$ cat src/rtl/snes_vector_hook.sv
// SNES B-bus vector hook: overrides boot-ROM vector fetches from a small programmable table.
// Optional HOOK_REARM_EN: writing A5 to the pointer port re-enables every entry with a nonzero MATCH.
module snes_vector_hook #(
  parameter int         NUM_VEC  = 4,
  parameter logic [7:0] CFG_ADDR = 8'hF8,
  parameter logic [7:0] PTR_ADDR = 8'hF9,
  parameter logic [7:0] WIN_LO   = 8'h84
) (
  input  logic       clk,
  input  logic       rst,
  input  logic [7:0] addr,
  input  logic [7:0] data_in,
  input  logic       PARD_n,
  input  logic       PAWR_n,
  input  logic       bus_latch,
  output logic [7:0] data_out,
  output logic       data_oe,
  output logic       ROM_oe_n,
  output logic       hook_busy
);
  localparam int         DEPTH  = NUM_VEC * 4;
  localparam int         PW     = $clog2(DEPTH);
  localparam int         CW     = (NUM_VEC > 1) ? $clog2(NUM_VEC) : 1;
  localparam logic [7:0] DEPTH8 = 8'(DEPTH);

  typedef enum logic [1:0] {ARMED, LO, HI, DONE} state_t;

  // Per entry: [0] MATCH, [1] TGT_LO, [2] TGT_HI, [3] FLAGS {EN=bit0, ONESHOT=bit1}
  logic [NUM_VEC-1:0][3:0][7:0] tbl;
  logic [PW-1:0]                ptr, ptr_inc;
  logic [CW-1:0]                ent_ptr, cur, hit_idx;
  logic [NUM_VEC-1:0]           ent_hit;
  logic                         hit;
  state_t                       state, state_nx;
  logic                         wr_cfg, wr_ptr, rearm;
  logic [7:0]                   m, m1;
  logic                         ovr_lo, ovr_hi, rd_cfg, rd_ptr;

  assign wr_cfg  = bus_latch & ~PAWR_n & (addr == CFG_ADDR);
  assign wr_ptr  = bus_latch & ~PAWR_n & (addr == PTR_ADDR);
`ifdef HOOK_REARM_EN
  assign rearm   = wr_ptr & (data_in == 8'hA5);
`else
  assign rearm   = 1'b0;
`endif
  assign ent_ptr = CW'(ptr >> 2);
  assign ptr_inc = (ptr == PW'(DEPTH - 1)) ? '0 : ptr + PW'(1);

  genvar g;
  generate
    for (g = 0; g < NUM_VEC; g++) begin : g_match
      assign ent_hit[g] = tbl[g][3][0] & (addr == tbl[g][0]);
    end
  endgenerate

  // Descending scan so the lowest matching index is the one left standing
  always_comb begin
    hit     = 1'b0;
    hit_idx = '0;
    for (int i = NUM_VEC - 1; i >= 0; i--) begin
      if (ent_hit[i]) begin
        hit     = 1'b1;
        hit_idx = CW'(i);
      end
    end
  end

  assign m  = tbl[cur][0];
  assign m1 = m + 8'd1;

  always_comb begin
    state_nx = state;
    case (state)
      ARMED: if (bus_latch && hit) state_nx = LO;
      LO: if (bus_latch) begin
        if (addr == m1)     state_nx = HI;
        else if (addr != m) state_nx = ARMED;
      end
      HI:    if (bus_latch && addr != m1) state_nx = DONE;
      DONE:  state_nx = ARMED;
      default: state_nx = ARMED;
    endcase
  end

  always_ff @(posedge clk or posedge rst) begin
    if (rst) begin
      state <= ARMED;
      cur   <= '0;
    end else begin
      state <= state_nx;
      if (state == ARMED && bus_latch && hit) cur <= hit_idx;
    end
  end

  // Table and pointer; the config write is placed after the one-shot clear so it wins
  always_ff @(posedge clk or posedge rst) begin
    if (rst) begin
      tbl       <= '0;
      tbl[0][0] <= 8'hFC;
      tbl[0][1] <= 8'h84;
      tbl[0][2] <= 8'h21;
      tbl[0][3] <= 8'h03;
      ptr       <= '0;
    end else begin
      if (state == DONE && tbl[cur][3][1]) tbl[cur][3][0] <= 1'b0;
      if (wr_cfg) begin
        tbl[ent_ptr][ptr[1:0]] <= (ptr[1:0] == 2'd3) ? (data_in & 8'h03) : data_in;
        ptr <= ptr_inc;
      end
      if (rearm) begin
        for (int i = 0; i < NUM_VEC; i++)
          if (tbl[i][0] != 8'h00) tbl[i][3][0] <= 1'b1;
      end else if (wr_ptr) begin
        ptr <= PW'(data_in % DEPTH8);
      end
    end
  end

  assign ovr_lo = (state == LO || state == HI) && (addr == m);
  assign ovr_hi = (state == LO || state == HI) && (addr == m1);
  assign rd_cfg = ~PARD_n & (addr == CFG_ADDR);
  assign rd_ptr = ~PARD_n & (addr == PTR_ADDR);

  always_comb begin
    data_oe  = 1'b0;
    data_out = 8'h00;
    ROM_oe_n = 1'b1;
    if (ovr_lo) begin
      data_oe  = 1'b1;
      data_out = tbl[cur][1];
    end else if (ovr_hi) begin
      data_oe  = 1'b1;
      data_out = tbl[cur][2];
    end else if (rd_cfg) begin
      data_oe  = 1'b1;
      data_out = tbl[ent_ptr][ptr[1:0]];
    end else if (rd_ptr) begin
      data_oe  = 1'b1;
      data_out = 8'(ptr);
    end else if (~PARD_n && addr >= WIN_LO && addr <= 8'hF7) begin
      ROM_oe_n = 1'b0;
    end
  end

  assign hook_busy = (state == LO) || (state == HI);
endmodule

$ cat config.mk
export PLATFORM = asap7
export DESIGN_NAME = snes_vector_hook
export DESIGN_NICKNAME = d
export VERILOG_FILES = /design/src/rtl/snes_vector_hook.sv
export SDC_FILE = /design/constraint.sdc
export NUM_CORES = 1
export LEC_CHECK = 0
export BUFFER_PORTS_ARGS = -buffer_cell BUFx2_ASAP7_75t_R
export CAP_MARGIN = 0
export CORE_MARGIN = 1
export CORE_UTILIZATION = 44
export CORNER = BC
export CTS_CLUSTER_DIAMETER = 10
export DETAILED_ROUTE_END_ITERATION = 10
export PLACE_DENSITY = 0.62
export SLEW_MARGIN = 40
export SYNTH_ARGS = -nofsm -noshare
export SYNTH_HDL_FRONTEND = slang
export SYNTH_SLANG_ARGS = --single-unit
$ cat constraint.sdc
# times in ps, capacitances in fF
create_clock -name clk -period 350 [get_ports clk]
set_input_delay 17.5 -clock clk [delete_from_list [all_inputs] [get_ports clk]]
set_output_delay 17.5 -clock clk [all_outputs]
set_load 2 [all_outputs]
# Word-level counts from Yosys, hierarchy flattened
# Index checks and enable logic that the tools add are counted.
op_classes:
  reduce_logical: 16
  bitwise: 13
  magnitude_cmp: 8
  add_sub_neg: 2
  eq_ne: 19
  n_mux: 46
op_table:
  columns: ["op", "n"]
  rows:
  - ["128-bit two-way mux", 2]
  - ["128-bit bitwise AND", 1]
  - ["32-bit binary-select mux with 2-bit select", 2]
  - ["128-bit bitwise mux", 1]
  - ["32-bit demux with 2-bit select", 2]
  - ["128-bit inverter", 1]
  - ["32-bit two-way mux", 2]
  - ["8-bit == test", 6]
  - ["8-bit two-way mux", 6]
  - ["26-bit two-way mux", 1]
  - ["25-bit two-way mux", 1]
  - ["2-bit two-way mux", 9]
  - ["8-bit binary-select mux with 2-bit select", 1]
  - ["8-bit demux with 2-bit select", 1]
  - ["8-bit == test (second input constant)", 2]
  - ["4-bit two-way mux", 4]
  - ["8-bit != test", 2]
  - ["1-bit two-way mux", 13]
  - ["1-bit logical AND", 12]
  - ["1-bit bitwise AND", 9]
  - ["2-bit by 3-bit less-than comparator with 1-bit output (second input constant)", 3]
  - ["8-bit by 1-bit adder with 8-bit output (second input constant)", 1]
  - ["8-bit >= comparator (second input constant)", 1]
  - ["8-bit <= comparator (second input constant)", 1]
  - ["13 further kinds", 20]
word_totals:
  out_inout_bits: 11
  reg_bits: 136
  in_bits: 21

# Longest topological paths before layout
depth:
  word_depth: 9
  ltp_mapped: 12
  ltp_nobuf: 8

# Worst setup path before layout
# No wires, ideal clock.
synth_path:
  path_type: "reg-to-output"
  from: "register cur[1]"
  to: "output port data_out[2]"
  path_slack_ps: 67.3
  t_arrival_ps: 265.2
  path_stages_with_launch: 11
  path_buffers: 3
  path_cell_list: "DFFASRHQNx1 > BUFx2 > OA211x2 > OA222x2 > BUFx6f > AND5x1 > AOI22x1 > AOI211x1 > BUFx6f > AO33x2 > OA21x2"
synth_via:
  elab_chain_len: 7
  elab_cells_between_ends: 9
synth_rtl:
  columns: ["item", "line", "text"]
  rows:
  - ["from (decl)", "31", "logic [CW-1:0] ent_ptr, cur, hit_idx;"]
  - ["from (signal assigned)", "91", "if (state == ARMED && bus_latch && hit) cur <= hit_idx;"]
  - ["32-bit binary-select mux with 2-bit select (*)", "68, 130, 133", null]
  - ["26-bit two-way mux (implied by the code) (*)", "133", "data_out = tbl[cur][2];"]
  - ["8-bit by 1-bit adder with 8-bit output", "69", "assign m1 = m + 8'd1;"]
  - ["8-bit == test", "120", "assign ovr_hi = (state == LO || state == HI) && (addr == m1);"]
  - ["1-bit logical AND", "120", null]
  - ["8-bit two-way mux", "131", "end else if (ovr_hi) begin"]
  - ["8-bit two-way mux (*)", "128", "if (ovr_lo) begin"]
  - ["to (decl)", "16", "output logic [7:0] data_out,"]
# Mark *: on every way between the ends. The rest lies on a longest branch, timed or not. The select of a mux whose other input is x is not followed.

# Worst setup path after layout
layout_path:
  from: "register ptr[2]"
  to: "output port data_out[0]"
layout_via:
  elab_chain_len: 7
layout_rtl:
  columns: ["item", "line", "text"]
  rows:
  - ["from (decl)", "30", "logic [PW-1:0] ptr, ptr_inc;"]
  - ["from (signal assigned)", "108", "ptr <= ptr_inc;"]
  - ["from (signal assigned)", "114", "ptr <= PW'(data_in % DEPTH8);"]
  - ["32-bit binary-select mux with 2-bit select", "136", "data_out = tbl[ent_ptr][ptr[1:0]];"]
  - ["32-bit two-way mux (implied by the code)", "136", null]
  - ["8-bit binary-select mux with 2-bit select", "136", null]
  - ["8-bit two-way mux (implied by the code)", "136", null]
  - ["8-bit two-way mux", "134", "end else if (rd_cfg) begin"]
  - ["8-bit two-way mux", "131", null]
  - ["8-bit two-way mux", "128", null]
# No other way between the ends. The select of a mux whose other input is x is not followed.

==> results.py <==
metrics = {
    "synthesis": {
        "yosys.area.top_type_share_pct": 34.6,
        "yosys_warnings": 1,
        "synth_area_um2": 123,
        "async_flop_share_pct": 100,
        "synth-seq-cells": 112,
        "synth_top_area_cell": "DFFASRHQNx1",
        "synth-seq-area-share_pct": 34.6,
        "yosysUniqueCellTypes": 44,
        "syn_inst": 938,
        "avgSynthCellArea_um2": 0.131,
        "yosys-top-cells-area": "DFFASRHQNx1, NAND2x1, OA211x2, AO21x1, OA21x2",
        "synth_flop_cell": "DFFASRHQNx1",
    },
    "layout": {
        "drive_gt1_share_pct": 33.2,
        "fillers": 1518,
        "layout_common_cells": "NAND2x1, DFFASRHQNx1, TIEHIx1, AO21x1, OA211x2",
        "num_antenna_cells": 0,
        "nets": 1091,
        "fin_util_pct": 49.2,
        "syn2layout_area_growth_pct": 9.72,
        "final_common_cell": "NAND2x1",
    },
    "pwr": {
        "finalPower_w": 0.00100,
        "power_density_nw_per_um2": 7440,
        "clkPwrFrac_pct": 29.3,
        "comb_power_share_pct": 31.6,
        "p_int_w": 0.000658,
        "ir_drop_mv": 3.19,
        "p_leak_nw": 86.4,
        "power_switching_w": 0.000345,
        "pwr-share-seq_pct": 39.1,
        "swShare_pct": 34.4,
    },
    "worst_setup_path": {
        "start_kind": "register",
        "rr_worst_depth": 6,
        "r2r-end": "tbl[109]",
        "end_kind": "output port",
        "r2r_start": "ptr[2]",
        "crit_required_ps": 333,
        "reg2reg_slack_ps": 53,
        "critPathKind": "register to output port",
        "crit_fanout": 56,
        "cp.arrival_ps": 369,
    },
    "detailed_routing": {
        "wl_per_cell_um": 2.61,
        "via_count": 9483,
        "ant_nets": 0,
        "totalWireLength_um": 3120,
        "drt-initial-drc-count": 296,
        "first_pass_iters": 4,
        "remaining_drc_errors": 0,
        "post_drt_via_cell_ratio": 7.92,
    },
    "run_status": {
        "violations": "negative setup slack",
        "outcome": "finished with violations",
    },
    "sta": {
        "setup_viol": 10,
        "rsz0062_at_grt": "true",
        "layout_setup_ws_ps": -36.7,
        "finalCriticalPeriod_ps": 387,
        "max_slew.worst_pin.slew_ps": 165,
        "skew_ps": 4.55,
        "clock.fmax_ghz": 2.59,
        "min_period_over_period_pct": 110,
        "slew_violations": 0,
        "max_slew_margin_pct": 48.5,
        "hold_viol_final": 0,
    },
    "floorplanning": {
        "coreArea_um2": 274,
        "dieArea_um2": 350,
        "fp.dieW_um": 18.7,
        "fp.dieH_um": 18.7,
        "fp-row-count": 61,
        "io_pins": 32,
        "initial_core_util_pct": 44.8,
    },
    "min_path": {
        "hp-class": "primary input to register",
        "min_to": "ptr[3]",
        "hold_start": "PAWR_n",
        "whs_path_depth": 4,
    },
    "placed_design": {
        "io_buffers": 31,
        "dp_hpwl_um": 2170,
        "place_congestion": 0.632,
    },
    "global_routing": {
        "grt_pass1_vias": 8067,
        "grt_max_degree": 65,
        "grtUsageTotal_pct": 10.8,
        "grt_pass1_wl_um": 4670,
        "overflow": 0,
    },
    "clock_network": {
        "clkSinkCount": 112,
        "clk_pin_slew_ps": 25,
        "clk_path_buf_depth": 2,
        "ctsHtreeMaxLevel": 3,
        "cts_tree": "done",
        "clk_latency_ps": 51,
        "cts_root_buf": "BUFx4",
        "cts_buffers": 9,
    },
    "run": {
        "cap_violations": 0,
    },
}
[metal layers]
metal | wire length, um | vias up | GRT usage [%] | share of wire, %
M7 | 0 | - | 0 | 0
M6 | 3 | 0 | 0 | 0.096
M5 | 46 | 2 | 1.83 | 1.5
M4 | 339 | 41 | 2.29 | 11
M3 | 1520 | 589 | 21.6 | 49
M2 | 1210 | 5431 | 27.3 | 39
M1 | - | 3420 | - | -
[per-stage QoR]
step                hold WS, ps  setup WS [ps]  instances  setup TNS, ps  cell area (um2)
floorplan                  20.4           27.7       1049              0              128
global placement           44.6           27.6       1147              0              129
detailed placement         44.7           23.7       1147              0              129
CTS                      0.0561          -21.9       1187           -138              133
global route              0.289          -32.5       1197           -261              135
finish                     3.23          -36.7       1197           -235              135
[synthesized netlist by cell type, drive strengths merged, types with 7 or more instances]
| master | count |
|---|---|
| BUF | 82 |
| AND2 | 21 |
| INV | 74 |
| OR3 | 36 |
| NOR2 | 76 |
| OAI21 | 9 |
| OA211 | 92 |
| AO21 | 110 |
| XOR2 | 27 |
| AO32 | 8 |
| AND4 | 12 |
| AND3 | 21 |
| AO211 | 7 |
| OA21 | 67 |
| NAND2 | 127 |
| DFFASRHQN | 112 |
| AND5 | 9 |
[kinds of logic after synthesis]
logic type,synth area share [%]
XOR/XNOR,3.79
flip-flops,34.6
buffers and inverters,8.55
AO/OA/AOI/OAI,29.0
other,0.0356
AND/OR/NAND/NOR,24.1
[how the worst max path moves through the flow]
stage                start           to  slack [ps]  cells past startpoint
floorplan              rst      tbl[10]          28                      1
global placement    cur[0]  data_out[5]          28                     10
detailed placement  cur[0]  data_out[6]          24                     10
CTS                 cur[0]  data_out[6]         -22                     11
global route        cur[0]  data_out[6]         -32                     11
finish              ptr[2]  data_out[0]         -37                      9
[cell type report]
cell class                 count  area [um2]  share of cell area, %
tie                          112        4.90                   3.64
inverter                      74        3.34                   2.48
multi-input combinational    670        70.4                   52.3
timing repair buffer          91        8.12                   6.03
clock inverter                 2       0.204                  0.151
clock buffer                  14        1.75                   1.30
tap                          122        3.56                   2.64
sequential                   112        42.5                   31.5
[state kept, by name (all words and copies together), names as in the netlist]
signal / count
state: 2
tbl: 104
cur: 2
ptr: 4
[critical path, stage by stage, from the launching register on]
cell and delay [ps]:
DFFASRHQNx1 49, BUFx6f 21, BUFx3 52, OA211x2 31, OR3x1 23, AO33x2 29, OA21x2 17, OA21x2 12
OA31x2 16, BUFx3 14
[power groups by stage]
| stage | Combinational (W) | Sequential (W) | Clock, W |
|---|---|---|---|
| 2_1_floorplan | 0.000258 | 0.000407 | 0 |
| 3_3_place_gp | 0.000274 | 0.000404 | 0 |
| 3_5_place_dp | 0.000275 | 0.000404 | 0 |
| 4_1_cts | 0.000290 | 0.000392 | 0.000298 |
| 5_1_grt | 0.000329 | 0.000392 | 0.000311 |
| 6_report | 0.000317 | 0.000392 | 0.000293 |
[timing repair]
action,in CTS,in global routing
cloned,3,1
hold buffers,12,0
gates resized for setup,9,14
setup buffers,9,8
setup endpoints to repair,10,10
pin swaps,10,11
hold endpoints to repair,114,0
Note: power is estimated with default switching activity, not from simulation.
